### config.mk
export PLATFORM = ihp-sg13g2
export DESIGN_NAME = pipe_ctrl
export DESIGN_NICKNAME = d
export VERILOG_FILES = /design/src/rtl/lc3b_types.sv /design/src/rtl/pipe_ctrl_perf.sv /design/src/rtl/pipe_ctrl.sv
export SDC_FILE = /design/constraint.sdc
export NUM_CORES = 1
export LEC_CHECK = 0
export BUFFER_PORTS_ARGS = -buffer_cell sg13g2_buf_2
export CORE_AREA = 35 35 98 101
export DETAILED_ROUTE_END_ITERATION = 8
export DIE_AREA = 0 0 133 136
export GPL_TIMING_DRIVEN = 0
export MAX_ROUTING_LAYER = Metal4
export SYNTH_ARGS = -nofsm -noshare
export SYNTH_HDL_FRONTEND = slang
export SYNTH_SLANG_ARGS = --single-unit
### constraint.sdc
create_clock -name clk -period 0.8 [get_ports clk]
set_clock_uncertainty 0.15 [all_clocks]
set_input_delay 0.08 -clock clk [delete_from_list [all_inputs] [get_ports clk]]
set_output_delay 0.08 -clock clk [all_outputs]
set_load 0.02 [all_outputs]
### src/rtl/lc3b_types.sv
// Shared types for the LC-3b pipeline control slice.
//   pipe_ctrl_state : stall/flush controller FSM states.
//   lc3b_perf_count : width of the optional performance counters.
//   pipe_ctrl_t     : packed bundle of all barrier enables/bubble strobes,
//                     plus the canonical output patterns the controller emits.
package lc3b_types;

  typedef enum logic {
    RUN         = 1'b0,
    FETCH_DRAIN = 1'b1
  } pipe_ctrl_state;

  typedef logic [15:0] lc3b_perf_count;

  localparam lc3b_perf_count PERF_COUNT_MAX = 16'hFFFF;

  typedef struct packed {
    logic load_pc;
    logic load_if_id;
    logic load_id_ex;
    logic load_ex_mem;
    logic load_mem_wb;
    logic bubble_if_id;
    logic bubble_id_ex;
    logic bubble_ex_mem;
    logic bubble_mem_wb;
    logic pcmux_redirect;
  } pipe_ctrl_t;

  // Bit order: pc, if_id, id_ex, ex_mem, mem_wb | b_if_id, b_id_ex, b_ex_mem, b_mem_wb | pcmux
  localparam pipe_ctrl_t CTRL_RUN      = 10'b11111_0000_0;
  // Everything frozen except MEM/WB, which drains a bubble.
  localparam pipe_ctrl_t CTRL_FREEZE   = 10'b00001_0001_0;
  // Taken redirect: flush three younger stages, MEM/WB keeps the branch (JSR writeback).
  localparam pipe_ctrl_t CTRL_REDIRECT = 10'b11111_1110_1;
  localparam pipe_ctrl_t CTRL_LOAD_USE = 10'b00111_0100_0;
  localparam pipe_ctrl_t CTRL_ISTALL   = 10'b01111_1000_0;

  localparam pipe_ctrl_t CTRL_OFF      = 10'b00000_0000_0;

endpackage

### src/rtl/pipe_ctrl_perf.sv
// Single saturating 16-bit event counter.
//   clk, reset_n : clock, asynchronous active-low reset (zeroes the count)
//   inc          : count one event this cycle
//   clear        : synchronous zero; takes precedence over inc
//   count        : current count, sticks at 0xFFFF
module pipe_ctrl_perf
  import lc3b_types::*;
(
  input  logic           clk,
  input  logic           reset_n,
  input  logic           inc,
  input  logic           clear,
  output lc3b_perf_count count
);

  lc3b_perf_count count_q;
  lc3b_perf_count count_d;

  always_comb begin
    count_d = count_q;
    if (clear) begin
      count_d = '0;
    end else if (inc && (count_q != PERF_COUNT_MAX)) begin
      count_d = count_q + 16'd1;
    end
  end

  always_ff @(posedge clk or negedge reset_n) begin
    if (!reset_n) begin
      count_q <= '0;
    end else begin
      count_q <= count_d;
    end
  end

  assign count = count_q;

endmodule

### src/rtl/pipe_ctrl.sv
// Central stall/flush controller for the five-stage LC-3b pipeline.
// Produces same-cycle load enables and bubble strobes for the PC and the
// IF/ID, ID/EX, EX/MEM, MEM/WB barriers, and holds a taken MEM-stage redirect
// until an in-flight I-cache fetch completes.
//   inputs : clk, reset_n (async, active-low), imem_read, imem_resp,
//            dmem_access, dmem_resp, load_use, redirect
//   outputs: load_pc, load_if_id, load_id_ex, load_ex_mem, load_mem_wb,
//            bubble_if_id, bubble_id_ex, bubble_ex_mem, bubble_mem_wb,
//            pcmux_redirect
// Optional build macro PIPE_CTRL_PERF_EN adds perf_clear and four saturating
// 16-bit counters: perf_imem_stall, perf_dmem_stall, perf_load_use,
// perf_redirect.
module pipe_ctrl
  import lc3b_types::*;
(
  input  logic           clk,
  input  logic           reset_n,
  input  logic           imem_read,
  input  logic           imem_resp,
  input  logic           dmem_access,
  input  logic           dmem_resp,
  input  logic           load_use,
  input  logic           redirect,
  output logic           load_pc,
  output logic           load_if_id,
  output logic           load_id_ex,
  output logic           load_ex_mem,
  output logic           load_mem_wb,
  output logic           bubble_if_id,
  output logic           bubble_id_ex,
  output logic           bubble_ex_mem,
  output logic           bubble_mem_wb,
  output logic           pcmux_redirect
`ifdef PIPE_CTRL_PERF_EN
  ,
  input  logic           perf_clear,
  output lc3b_perf_count perf_imem_stall,
  output lc3b_perf_count perf_dmem_stall,
  output lc3b_perf_count perf_load_use,
  output lc3b_perf_count perf_redirect
`endif
);

  pipe_ctrl_state state_q;
  pipe_ctrl_state state_d;
  pipe_ctrl_t     ctrl;
  pipe_ctrl_t     ctrl_out;
  logic           d_stall;
  logic           i_stall;

  assign d_stall = dmem_access & ~dmem_resp;
  assign i_stall = imem_read & ~imem_resp;

  always_comb begin
    state_d = state_q;
    ctrl    = CTRL_RUN;
    if (d_stall) begin
      // MEM owns the pipe until the D-cache answers; redirect/load_use wait.
      ctrl = CTRL_FREEZE;
    end else if (state_q == FETCH_DRAIN) begin
      // EX/MEM is frozen, so the redirect target is still valid when the fetch lands.
      if (imem_resp) begin
        ctrl    = CTRL_REDIRECT;
        state_d = RUN;
      end else begin
        ctrl = CTRL_FREEZE;
      end
    end else if (redirect) begin
      if (i_stall) begin
        // Never change the fetch address under an outstanding miss.
        ctrl    = CTRL_FREEZE;
        state_d = FETCH_DRAIN;
      end else begin
        ctrl = CTRL_REDIRECT;
      end
    end else if (load_use) begin
      // Beats an I-stall: the ID instruction must stay in IF/ID.
      ctrl = CTRL_LOAD_USE;
    end else if (i_stall) begin
      ctrl = CTRL_ISTALL;
    end
  end

  always_ff @(posedge clk or negedge reset_n) begin
    if (!reset_n) begin
      state_q <= RUN;
    end else begin
      state_q <= state_d;
    end
  end

  // Outputs go quiet the moment reset asserts, independent of the clock.
  assign ctrl_out       = reset_n ? ctrl : CTRL_OFF;
  assign load_pc        = ctrl_out.load_pc;
  assign load_if_id     = ctrl_out.load_if_id;
  assign load_id_ex     = ctrl_out.load_id_ex;
  assign load_ex_mem    = ctrl_out.load_ex_mem;
  assign load_mem_wb    = ctrl_out.load_mem_wb;
  assign bubble_if_id   = ctrl_out.bubble_if_id;
  assign bubble_id_ex   = ctrl_out.bubble_id_ex;
  assign bubble_ex_mem  = ctrl_out.bubble_ex_mem;
  assign bubble_mem_wb  = ctrl_out.bubble_mem_wb;
  assign pcmux_redirect = ctrl_out.pcmux_redirect;

`ifdef PIPE_CTRL_PERF_EN
  logic ev_imem;
  logic ev_dmem;
  logic ev_lu;
  logic ev_redir;

  // Each output pattern is unique except FREEZE, so D-stall is keyed off its condition.
  assign ev_dmem  = d_stall;
  assign ev_imem  = (ctrl == CTRL_ISTALL);
  assign ev_lu    = (ctrl == CTRL_LOAD_USE);
  assign ev_redir = (ctrl == CTRL_REDIRECT);

  pipe_ctrl_perf u_perf_imem (
    .clk(clk), .reset_n(reset_n), .inc(ev_imem), .clear(perf_clear), .count(perf_imem_stall)
  );
  pipe_ctrl_perf u_perf_dmem (
    .clk(clk), .reset_n(reset_n), .inc(ev_dmem), .clear(perf_clear), .count(perf_dmem_stall)
  );
  pipe_ctrl_perf u_perf_lu (
    .clk(clk), .reset_n(reset_n), .inc(ev_lu), .clear(perf_clear), .count(perf_load_use)
  );
  pipe_ctrl_perf u_perf_redir (
    .clk(clk), .reset_n(reset_n), .inc(ev_redir), .clear(perf_clear), .count(perf_redirect)
  );
`else
  // Counters not built; control behaviour is unchanged.
`endif

endmodule

Word-level counts from Yosys, hierarchy flattened
Index checks and enable logic that the tools add are counted.

Flip-flop bits (word level): 1. Output and inout bits: 10. Input port bits: 8.

Mux-type cells: 12. Bitwise gates (word level): 4.

Operator list (number): $mux 10 (8); $mux 1 (4); $and 1x1->1 (2); $not 1->1 (2).

Logic depth before layout (Yosys ltp)
Gate-level depths: netlist of the first run.

Depth after elaboration: 8. Gate-level depth with buffers: 4.

Worst setup path before layout of the first run
No wires, ideal clock.

Kind: register -> output. Start: register state_q. End: output port pcmux_redirect. Arrival time: 0.786 ns. Required time: 0.570 ns. Cell stages (with the launch flop): 5. Setup slack: -0.216 ns. Cell sequence: dfrbpq_1 -> nor2_1 -> nor2_1 -> nor3_1 -> buf_1.

Word-level cells in the longest chain between the ends: 3.

RTL lines: start, declared (RTL line pipe_ctrl.sv:44) `pipe_ctrl_state state_q;`; start signal, assigned (RTL line pipe_ctrl.sv:88) `state_q <= state_d;`; $mux 10 (RTL line pipe_ctrl.sv:60) `end else if (state_q == FETCH_DRAIN) begin`; $mux 10 (RTL line pipe_ctrl.sv:57) `if (d_stall) begin`; $mux 10 (RTL line pipe_ctrl.sv:93) `assign ctrl_out = reset_n ? ctrl : CTRL_OFF;`; end, declared (RTL line pipe_ctrl.sv:33) `output logic pcmux_redirect`.

No other way between the ends.

Worst setup path after layout of the first run
Start: register state_q. End: output port load_id_ex.

Word-level cells in the longest chain between the ends: 3.

RTL lines: $mux 10 (RTL line pipe_ctrl.sv:60); $mux 10 (RTL line pipe_ctrl.sv:57); $mux 10 (RTL line pipe_ctrl.sv:93); end, declared (RTL line pipe_ctrl.sv:26) `output logic load_id_ex,`.

No other way between the ends.

==> results of run 1 <==
per-stage QoR:
stage,setup TNS (ns),std cells
floorplan,-0.0796,25
global placement,-0.196,42
detailed placement,-0.310,42
CTS,-0.157,46
global route,-0.510,48
finish,-0.197,48
worst register-to-register path: cells and delay by family (launching register included):
| family | cells | stage delay, ns |
|---|---|---|
| muxes | 1 | 0.13 |
| DFF | 1 | 0.21 |
| AOI/OAI and AO/OA | 1 | 0.05 |
| and+or+nand+nor | 1 | 0.13 |
cells by family (layout without fill, tap and decap cells):
logic type	Yosys count	count (layout)	share of synthesized area (%)
AND/OR/NAND/NOR	15	15	50.3
AO/OA/AOI/OAI	5	5	18.2
buffers and inverters	3	26	7.55
multiplexers	1	1	6.92
flip-flops	1	1	17.0
area by class of cell:
cell class / count / area [um2] / share of cell area [%]
Multi-Input combinational cell: 21 / 259 / 42.7
Timing Repair Buffer: 23 / 272 / 44.8
Sequential cell: 1 / 50.8 / 8.36
Buffer: 3 / 25.4 / 4.18
cell usage after synthesis:
| cell type | number | area, um2 |
|---|---|---|
| o21ai_1 | 2 | 18.1 |
| nor2_2 | 1 | 10.9 |
| nand2_2 | 1 | 10.9 |
| buf_1 | 3 | 21.8 |
| nand2b_2 | 1 | 14.5 |
| dfrbpq_1 | 1 | 49.0 |
| a21oi_1 | 1 | 9.07 |
| nor3_2 | 1 | 16.3 |
| nor3_1 | 4 | 36.3 |
| mux2_2 | 1 | 20.0 |
| nor2b_1 | 1 | 9.07 |
| and2_1 | 2 | 18.1 |
| a22oi_1 | 1 | 10.8 |
| a21oi_2 | 1 | 14.5 |
| nor2_1 | 4 | 29.0 |
timing repair:
| action | CTS | global route |
|---|---|---|
| pin swaps | 8 | 6 |
| setup buffers | 4 | 2 |
| hold buffers | 0 | 0 |
| endpoints found under the setup margin | 7 | 10 |
| gates resized for setup | 7 | 2 |
power by group through the flow:
stage / clock network [mW] / registers [mW] / logic [mW]
floorplan: 0 / 0.0803 / 0.0683
global route: 0 / 0.0826 / 0.173
global placement: 0 / 0.0813 / 0.122
detailed placement: 0 / 0.0822 / 0.124
CTS: 0 / 0.0817 / 0.157
worst max path at each step:
stage                     startpoint        endpoint  cells past startpoint
after detailed placement     state_q  pcmux_redirect                      5
after global routing         state_q  pcmux_redirect                      5
after floorplan              state_q  pcmux_redirect                      4
after global placement     dmem_resp  pcmux_redirect                      6
after CTS                  dmem_resp      load_id_ex                      7
final                        state_q      load_id_ex                      5
layer usage:
| metal | vias to the layer above | wire, um | part of all wire, % |
|---|---|---|---|
| Metal1 | 132 | - | - |
| Metal2 | 114 | 1170 | 74 |
| Metal3 | 2 | 404 | 26 |
| Metal4 | 0 | 5 | 0.32 |
| Metal5 | - | 0 | 0 |
==> results.rst, run 1 <==
.. list-table::
   :header-rows: 1

   * - Metric
     - Value
   * - Worst EP required
     - roughly 0.57 ns
   * - Global-route wire length before repair
     - a little under 2 mm
   * - Switching fraction of total power
     - a little over a third
   * - Area of the core
     - approximately 0.0038 mm2
   * - Per-cell routed wire length
     - approximately 33 um
   * - Crit-path leading delay family
     - flip-flops
   * - Clock slew seen by the registers of the worst setup and hold paths
     - 0 ns
   * - Share of final-layout standard cells stronger than drive strength 1
     - 72.9%
   * - GR Layer Usage Metal2
     - under 10%
   * - Sequential share of power
     - 33.2%
   * - Filler cells
     - 291
   * - Worst hold-check path type
     - input pin to asynchronous set/reset pin
   * - Detailed-placement wirelength estimate
     - approximately 1.3 mm
   * - Die boundary height
     - between 100 and 150 um
   * - Routability congestion estimate from global placement
     - between 0.5 and 0.6
   * - Yosys Warn Count
     - 1
   * - Aggregate global-route resource usage
     - about 1.5%
   * - Metal3 Track Usage GR
     - 0.899%
   * - Violated checks
     - negative setup slack
   * - Mapped cell area
     - around 290 um2
   * - Number of global-route vias before repair
     - 208
   * - Seq cells post-synth
     - 1
   * - Total Power Consumption
     - around 0.25 mW
   * - Reported combinational group power
     - roughly 0.17 mW
   * - Top library cells by usage in the layout, fill and taps aside
     - buf_2 (15), buf_1 (6), nor3_2 (5), buf_8 (5), nor2_2 (4)
   * - Crit path DAT
     - a little over 0.6 ns
   * - Cell depth of the worst flop-to-flop path
     - 3
   * - Final Max Slew Viols
     - 0
   * - Result of the run
     - finished with violations
   * - Reported net switching power
     - a little under 0.09 mW
   * - Combinational share of power
     - between 60% and 70%
   * - Actual transition at the worst max-transition pin
     - about 0.13 ns
   * - Crit path time final
     - ~0.85 ns
   * - Critical-path cell with the highest stage delay
     - dfrbpq_2
   * - Number of tap cells added at floorplan
     - 0
   * - Number of distinct library cells after synthesis
     - 15
   * - Fraction of Metal4 tracks used by global routing
     - 0%
   * - Std cell rows
     - 16
   * - Remaining antenna violation count after routing
     - 0
   * - Critical path capture point type
     - primary output
   * - DRT iter0 DRCs
     - 14
   * - Mean Syn Cell Area
     - roughly 12 um2
   * - Worst slew slack as a fraction of its limit
     - a little over nine tenths
   * - Setup violations, final
     - 6
   * - Clock latency of the later-clocked register in the worst-skew pair
     - 0 ns
   * - Final WL
     - roughly 1.6 mm
   * - Registers with the highest flip-flop counts
     - state_q (1)
   * - Final global-route overflow total
     - 0
   * - Capturing point of the worst reg2reg path
     - state_q
   * - Peak supply drop
     - slightly above 500 uV
   * - Most used cell, CP
     - nor2_2
   * - Num ports
     - 18
   * - Flip-flop count of the largest register after layout
     - 1
   * - Final worst path period share
     - 106%
   * - Via Count
     - 248
   * - Buf/Inv on CP
     - 2
   * - IO Port Bufs
     - 17
   * - Most used routing layer
     - Metal2
   * - Pin count of the biggest net entering global routing
     - 7
   * - Fmax
     - 1180 MHz
   * - Net count of the mapped netlist
     - 33
   * - Post-placement cell area
     - around 470 um2
   * - Worst slack, placed
     - -0.0757 ns
   * - Max-fanout violation count
     - 0
   * - Most flop-heavy register
     - state_q
   * - Final setup margin
     - -0.0493 ns
   * - Net count of the finished layout
     - slightly below 60
   * - Instance count of the mapped netlist
     - 25
   * - Starting Density
     - between 7 and 8%
   * - Critical Setup Path Class
     - register to primary output
   * - Leading cell type in the layout, fill and taps excluded
     - buf_2
   * - Die Outline Area
     - 0.0181 mm2
   * - Setup repair after global routing missed its margin
     - true
   * - Die X-Extent
     - about 130 um
   * - Cell Int Power
     - ~0.16 mW
   * - Cells along the critical path
     - a21oi_2, nor2_2, nor2_2, buf_2, buf_8
   * - Final Hold Viols
     - 0
   * - Startpoint Class
     - register
   * - Iteration count of the initial detailed-routing pass
     - 3
   * - Reg-to-reg critical path startpoint
     - state_q
   * - Maximum capacitance violations
     - 0
   * - Worst hold slack
     - between 0.1 and 0.15 ns
   * - Power density relative to cell area
     - 406 mW/mm2
   * - Leakage
     - 202 nW
   * - Core Util, Final
     - 16.0%
   * - Final Instance Area
     - around 610 um2
   * - Highest net fanout along the worst path
     - 6
   * - Post-detailed-route via-to-cell ratio
     - 5.17
   * - Worst R2R Setup Slack
     - ~0.010 ns
   * - Antenna violations before repair
     - 0
   * - Top Consumer
     - combinational logic
   * - Max stage delay on crit path
     - 0.21 ns
   * - Post-detailed-route DRC marker count
     - 0
   * - Seq/Total Area, Yosys
     - approximately 17%
   * - Signed area change from the synthesized netlist to the final layout
     - 111%
   * - Number of antenna diodes
     - 0
   * - Power attributed to sequential cells
     - about 0.082 mW
Note: power is estimated with default switching activity, not from simulation.
==> inputs of run 2 (changes only) <==
--- a/config.mk
+++ b/config.mk
@@ -6,11 +6,13 @@
 export NUM_CORES = 1
 export LEC_CHECK = 0
 export BUFFER_PORTS_ARGS = -buffer_cell sg13g2_buf_2
+export CAP_MARGIN = 5
 export CORE_AREA = 35 35 98 101
 export DETAILED_ROUTE_END_ITERATION = 8
 export DIE_AREA = 0 0 133 136
 export GPL_TIMING_DRIVEN = 0
 export MAX_ROUTING_LAYER = Metal4
+export PLACE_DENSITY_LB_ADDON = 0.3
 export SYNTH_ARGS = -nofsm -noshare
 export SYNTH_HDL_FRONTEND = slang
 export SYNTH_SLANG_ARGS = --single-unit
==> run 2 against run 1 <==
The run still ends with negative setup slack unresolved. First-iteration DRC count decreased by 86%. Register-to-register slack got worse by 0.05 ns. Cell area increased by 0.30%. Via count decreased by 8.1%. Largest cell class unchanged.
==> results.rst, run 2 (same netlist as run 1, synthesis figures left out) <==
.. list-table::
   :header-rows: 1

   * - Metric
     - Value
   * - Worst EP required
     - 0.57 ns (about the same)
   * - Capturing point of the worst reg2reg path
     - state_q
   * - Iteration count of the initial detailed-routing pass
     - 2 (-1)
   * - Most flop-heavy register
     - state_q
   * - Area of the core
     - 0.00380 mm2 (unchanged)
   * - Topmost layer with routed signal wires
     - Metal3
   * - Fmax
     - 1170 MHz (-0.64%)
   * - Final worst path period share
     - 107% (+0.68 points)
   * - Aggregate global-route resource usage
     - 1.43% (-0.038 points)
   * - Final Hold Viols
     - 0 (unchanged)
   * - Starting Density
     - 7.59% (unchanged)
   * - Num ports
     - 18 (unchanged)
   * - Clock latency of the later-clocked register in the worst-skew pair
     - 0 ns (unchanged)
   * - Core Util, Final
     - 16.0% (+0.048 points)
   * - Max-fanout violation count
     - 0 (unchanged)
   * - Critical path capture point type
     - primary output
   * - Final Max Slew Viols
     - 0 (unchanged)
   * - Total Power Consumption
     - 0.242 mW (-1.9%)
   * - Via Count
     - 228 (-8.1%)
   * - Die Outline Area
     - 0.0181 mm2 (unchanged)
   * - Crit path time final
     - 0.855 ns (+0.00544 ns)
   * - IO Port Bufs
     - 17 (unchanged)
   * - Sequential share of power
     - 33.7% (+0.5 points)
   * - Cells along the critical path
     - buf_8, nand2b_2, nand2_2, buf_1, nor2_2, buf_2, buf_8
   * - Actual transition at the worst max-transition pin
     - 0.122 ns (-0.00366 ns)
   * - Cell depth of the worst flop-to-flop path
     - 4 (+1)
   * - Std cell rows
     - 16 (unchanged)
   * - Crit path DAT
     - 0.62 ns (about the same)
   * - Flip-flop count of the largest register after layout
     - 1 (unchanged)
   * - Startpoint Class
     - input pin
   * - Reg-to-reg critical path startpoint
     - state_q
   * - Top library cells by usage in the layout, fill and taps aside
     - buf_2 (14), buf_1 (8), buf_8 (5)
   * - Timing startpoint of the critical path
     - dmem_resp
   * - Worst hold slack
     - 0.117 ns (-0.00216 ns)
   * - Top Consumer
     - combinational logic
   * - DRT iter0 DRCs
     - 2 (-12)
   * - Switching fraction of total power
     - 34.1% (-1.3 points)
   * - Number of tap cells added at floorplan
     - 0 (unchanged)
   * - Peak supply drop
     - 851 uV (+69%)
   * - Die boundary height
     - 136 um (unchanged)
   * - Power attributed to sequential cells
     - 0.0817 mW (about the same)
   * - Registers with the highest flip-flop counts
     - state_q (1)
   * - Signed area change from the synthesized netlist to the final layout
     - 111%
   * - Setup violations, final
     - 9 (+3)
   * - Reported combinational group power
     - 0.160 mW (-3%)
   * - Most used cell, CP
     - buf_8
   * - Clock slew seen by the registers of the worst setup and hold paths
     - 0 ns (unchanged)
   * - Setup repair after global routing missed its margin
     - true
   * - Critical Setup Path Class
     - input pin to primary output
   * - Setup TNS
     - -0.290 ns (-0.0935 ns)
   * - Per-cell routed wire length
     - 29.1 um (-12%)
   * - Post-route Metal2 wirelength
     - 643 um (-45%)
   * - Final global-route overflow total
     - 0 (unchanged)
   * - Post-placement cell area
     - 466 um2 (unchanged)
   * - Violated checks
     - negative setup slack
   * - Combinational share of power
     - 66.2% (-0.6 points)
   * - Net count of the finished layout
     - 59 (+1.7%)
   * - Pin count of the biggest net entering global routing
     - 7 (unchanged)
   * - Leading cell type in the layout, fill and taps excluded
     - buf_2
   * - Metal4 wirelength from detailed routing
     - 0 um (-100%)
   * - Remaining antenna violation count after routing
     - 0 (unchanged)
   * - Final Instance Area
     - 610 um2 (+0.30%)
   * - Worst hold-check path type
     - input pin to asynchronous set/reset pin
   * - Reported net switching power
     - 0.0826 mW (-5.6%)
   * - Worst R2R Setup Slack
     - -0.04 ns (-0.05 ns)
   * - Routability congestion estimate from global placement
     - 0.587 (+0.29%)
   * - Post-detailed-route via-to-cell ratio
     - 4.65 (-9.9%)
   * - Filler cells
     - 290 (-0.34%)
   * - Cell Int Power
     - 0.159 mW (about the same)
   * - Max stage delay on crit path
     - 0.10 ns (-0.11 ns)
   * - Post-detailed-route DRC marker count
     - 0 (unchanged)
   * - Detailed-placement wirelength estimate
     - 1.27 mm (-3.5%)
   * - Result of the run
     - finished with violations
   * - Highest net fanout along the worst path
     - 6 (unchanged)
   * - Worst slew slack as a fraction of its limit
     - 95.1% (+0.15 points)
   * - Final WL
     - 1.42 mm (-9.8%)
   * - Final setup margin
     - -0.0548 ns (-0.00544 ns)
   * - Maximum capacitance violations
     - 0 (unchanged)
   * - Antenna violations before repair
     - 0 (unchanged)
   * - Leakage
     - 202 nW (about the same)
   * - Number of antenna diodes
     - 0 (unchanged)
   * - Metal3 wire length
     - 780 um (+93%)
   * - Critical-path cell with the highest stage delay
     - nand2_2
   * - Global-route wire length before repair
     - 2.00 mm (+1.5%)
   * - Die X-Extent
     - 133 um (unchanged)
   * - Power density relative to cell area
     - 397 mW/mm2 (-2.2%)
   * - Share of final-layout standard cells stronger than drive strength 1
     - 67.3% (-5.6 points)
   * - Number of global-route vias before repair
     - 265 (+27%)
   * - Worst setup path endpoint
     - load_id_ex
run 2: cell types whose count changed in the layout (fill, tap and decap cells not counted):
cell / delta
nor3_2: -1
buf_1: +2
buf_2: -1
and2_2: -1
nor3_1: +1
a21oi_2: +1
a21oi_1: -1
and2_1: +1
run 2: worst max-delay path, delay by kind of cell:
family | cells | cell delay [ns]
buffers and inverters | 4 | 0.30
and+or+nand+nor | 3 | 0.24
run 2: worst min path at each step:
stage	slack [ns]	to	cells past startpoint	from
2_1_floorplan	0.03	state_q	0	reset_n
3_3_place_gp	0.12	state_q	1	reset_n
3_5_place_dp	0.12	state_q	1	reset_n
6_report	0.12	state_q	1	reset_n
5_1_grt	0.13	state_q	1	reset_n
4_1_cts	0.12	state_q	1	reset_n
run 2: power by group through the flow:
stage	clock network, mW	logic (mW)	registers (mW)
after floorplan	0	0.0683	0.0803
after CTS	0	0.159	0.0819
after global placement	0	0.123	0.0817
after detailed placement	0	0.124	0.0819
after global routing	0	0.174	0.0828
run 2: layout make-up:
class                      instances  area [um2]  area share, %
multi-input combinational         21         256           42.0
timing repair buffer              24         278           45.5
sequential                         1        50.8           8.33
buffer                             3        25.4           4.17
run 2: metrics by stage:
step / cells / setup WS, ns
after floorplan: 25 / -0.0512
after detailed placement: 42 / -0.0753
after global placement: 42 / -0.0683
after global routing: 49 / -0.0973
final: 49 / -0.0548
after CTS: 47 / -0.0535
run 2: layer usage:
layer   track usage [%]  up-vias
Metal4                0        0
Metal5                -        -
Metal2             1.95       95
Metal1                -      133
Metal3             2.13        0
run 2: repair_timing:
action                                  CTS  global route
setup buffers                             5             2
hold buffers                              0             0
pin swaps                                 6             4
endpoints found under the setup margin    7            10
gates resized for setup                   7             1
==> inputs of run 3 (changes only) <==
--- a/config.mk
+++ b/config.mk
@@ -12,7 +12,6 @@
 export DIE_AREA = 0 0 133 136
 export GPL_TIMING_DRIVEN = 0
 export MAX_ROUTING_LAYER = Metal4
-export PLACE_DENSITY_LB_ADDON = 0.3
 export SYNTH_ARGS = -nofsm -noshare
 export SYNTH_HDL_FRONTEND = slang
 export SYNTH_SLANG_ARGS = --single-unit
==> constraint.sdc (replaced) <==
create_clock -name clk -period 0.8 [get_ports clk]
set_clock_uncertainty 0.15 [all_clocks]
set_input_delay 0.08 -clock clk [delete_from_list [all_inputs] [get_ports clk]]
set_output_delay 0.08 -clock clk [all_outputs]
set_load 0.005 [all_outputs]
==> run 3 against run 2 <==
The flow still finishes with violations (negative setup slack). First-iteration DRC count grew to 13 times the previous value. Total power is 14% lower. Core utilization down 1.5 points. Final cell count shrank 4.1%. Largest cell class is now multi-input gates. Highest routed layer is now Metal4.
==> results.rst, run 3 (same netlist as run 1, synthesis figures left out) <==
.. list-table::
   :header-rows: 1

   * - Metric
     - Value
   * - Result of the run
     - finished with violations
   * - Violated checks
     - negative setup slack
   * - Fmax
     - 1210 MHz (+3.5%)
   * - Final setup margin
     - -0.0260 ns (+0.0288 ns)
   * - Flip-flop count of the largest register after layout
     - 1 (unchanged)
   * - Post-placement cell area
     - 443 um2 (-5.1%)
   * - Final global-route overflow total
     - 0 (unchanged)
   * - Startpoint Class
     - register
   * - Maximum capacitance violations
     - 0 (unchanged)
   * - Post-route Metal2 wirelength
     - 1.11 mm (+72%)
   * - Placed Instances
     - 42 (unchanged)
   * - Combinational share of power
     - 60.7% (-5.5 points)
   * - Critical path capture point type
     - primary output
   * - Sequential share of power
     - 39.2% (+5.5 points)
   * - Setup repair after global routing missed its margin
     - true
   * - Power density relative to cell area
     - 378 mW/mm2 (-4.7%)
   * - Number of global-route vias before repair
     - 231 (-13%)
   * - Count of hold-fix buffers inserted at cts
     - 0 (unchanged)
   * - Leading cell type in the layout, fill and taps excluded
     - buf_2
   * - Net count of the finished layout
     - 57 (-3.4%)
   * - Cell Int Power
     - 0.144 mW (-9.6%)
   * - Die X-Extent
     - 133 um (unchanged)
   * - Critical Setup Path Class
     - register to primary output
   * - Max-fanout violation count
     - 0 (unchanged)
   * - Number of antenna diodes
     - 0 (unchanged)
   * - Remaining antenna violation count after routing
     - 0 (unchanged)
   * - Routability congestion estimate from global placement
     - 0.585 (-0.31%)
   * - Detailed-placement wirelength estimate
     - 1.29 mm (+1.7%)
   * - Pin count of the biggest net entering global routing
     - 7 (unchanged)
   * - Most flop-heavy register
     - state_q
   * - Top library cells by usage in the layout, fill and taps aside
     - buf_2 (16), buf_1 (7), nor3_2 (5)
   * - Highest net fanout along the worst path
     - 6 (unchanged)
   * - Signed area change from the synthesized netlist to the final layout
     - 91.8%
   * - Starting Density
     - 7.59% (unchanged)
   * - Clock slew seen by the registers of the worst setup and hold paths
     - 0 ns (unchanged)
   * - Die boundary height
     - 136 um (unchanged)
   * - Number of tap cells added at floorplan
     - 0 (unchanged)
   * - Registers with the highest flip-flop counts
     - state_q (1)
   * - Power attributed to sequential cells
     - 0.0820 mW (about the same)
   * - Metal3 wire length
     - 407 um (-48%)
   * - Final instance count without filler cells
     - 47 (-4.1%)
   * - Peak supply drop
     - 1850 uV (+120%)
   * - DRT iter0 DRCs
     - 25 (+23)
   * - Switching fraction of total power
     - 31.1% (-3.0 points)
   * - Post-detailed-route DRC marker count
     - 0 (unchanged)
   * - Reported combinational group power
     - 0.127 mW (-21%)
   * - Num ports
     - 18 (unchanged)
   * - Worst slack, placed
     - -0.130 ns (-0.0550 ns)
   * - Worst slew slack as a fraction of its limit
     - 94.3% (-0.82 points)
   * - Per-cell routed wire length
     - 32.7 um (+12%)
   * - Worst hold slack
     - 0.118 ns (+0.00120 ns)
   * - Final worst path period share
     - 103% (-3.6 points)
   * - Crit path time final
     - 0.826 ns (-0.0288 ns)
   * - Post-detailed-route via-to-cell ratio
     - 5.47 (+18%)
   * - Aggregate global-route resource usage
     - 1.42% (-0.0077 points)
   * - Total Power Consumption
     - 0.209 mW (-14%)
   * - Final Hold Viols
     - 0 (unchanged)
   * - Std cell rows
     - 16 (unchanged)
   * - Final Instance Area
     - 553 um2 (-9.2%)
   * - Actual transition at the worst max-transition pin
     - 0.143 ns (+0.0205 ns)
   * - IO Port Bufs
     - 17 (unchanged)
   * - Die Outline Area
     - 0.0181 mm2 (unchanged)
   * - Worst hold-check path type
     - input pin to asynchronous set/reset pin
   * - Antenna violations before repair
     - 0 (unchanged)
   * - Final WL
     - 1.54 mm (+7.8%)
   * - Area of the core
     - 0.00380 mm2 (unchanged)
   * - Metal4 wirelength from detailed routing
     - 21 um (+21 um)
   * - Reported net switching power
     - 0.0652 mW (-21%)
   * - Iteration count of the initial detailed-routing pass
     - 4 (+2)
   * - Clock latency of the later-clocked register in the worst-skew pair
     - 0 ns (unchanged)
   * - Setup TNS
     - -0.0369 ns (+0.253 ns)
   * - Leakage
     - 205 nW (+1.2%)
   * - Top Consumer
     - combinational logic
   * - Final Max Slew Viols
     - 0 (unchanged)
   * - Worst EP required
     - 0.57 ns (about the same)
   * - Via Count
     - 257 (+13%)
   * - Core Util, Final
     - 14.6% (-1.5 points)
   * - Crit path DAT
     - 0.60 ns (-0.02 ns)
   * - Share of final-layout standard cells stronger than drive strength 1
     - 70.2% (+2.9 points)
   * - Global-route wire length before repair
     - 1.96 mm (-2.1%)
   * - Setup violations, final
     - 2 (-7)
run 3: changes by cell type in the layout (fill, tap and decap cells not counted):
cell	delta
nor3_2	+1
and2_1	-1
buf_8	-3
buf_2	+2
nor3_1	-1
buf_1	-1
a21oi_2	-1
a21oi_1	+1
and2_2	+1
run 3: worst paths after layout:
path,startpoint,end,slack [ns],cells past startpoint
max,state_q,bubble_mem_wb,-0.03,5
min,reset_n,state_q,0.12,1
max reg2reg,state_q,state_q,0.01,3
min reg2reg,state_q,state_q,0.31,2
max in group asynchronous,reset_n,state_q,0.36,1
min in group clk,reset_n,load_mem_wb,0.23,3
run 3: power by group through the flow:
| stage | Sequential (mW) | Clock [mW] | Combinational, mW |
|---|---|---|---|
| floorplan | 0.0785 | 0 | 0.0431 |
| global placement | 0.0794 | 0 | 0.0958 |
| detailed placement | 0.0800 | 0 | 0.0986 |
| CTS | 0.0816 | 0 | 0.109 |
| global route | 0.0829 | 0 | 0.137 |
run 3: critical path, stage by stage, from the launching register on:
cell and delay [ns]:
dfrbpq_2 0.21, a21oi_2 0.05, buf_1 0.08, o21ai_1 0.08, and2_1 0.10, buf_2 0.08
run 3: layer usage:
metal	up-vias	global-route usage, %	part of all wire [%]
Metal5	-	-	0
Metal4	0	0	1.4
Metal3	8	0.977	27
Metal2	120	3.42	72
Metal1	129	-	-
run 3: cell type report:
class	instances	area (um2)
fill	290	3250
buffer	1	7.26
multi-input combinational	21	259
sequential	1	50.8
timing repair buffer	24	236
run 3: repair_timing:
item                                    in CTS  in global routing
pin swaps                                    5                  7
endpoints found under the setup margin       8                 10
resized for setup                            4                  7
setup buffers                                4                  3
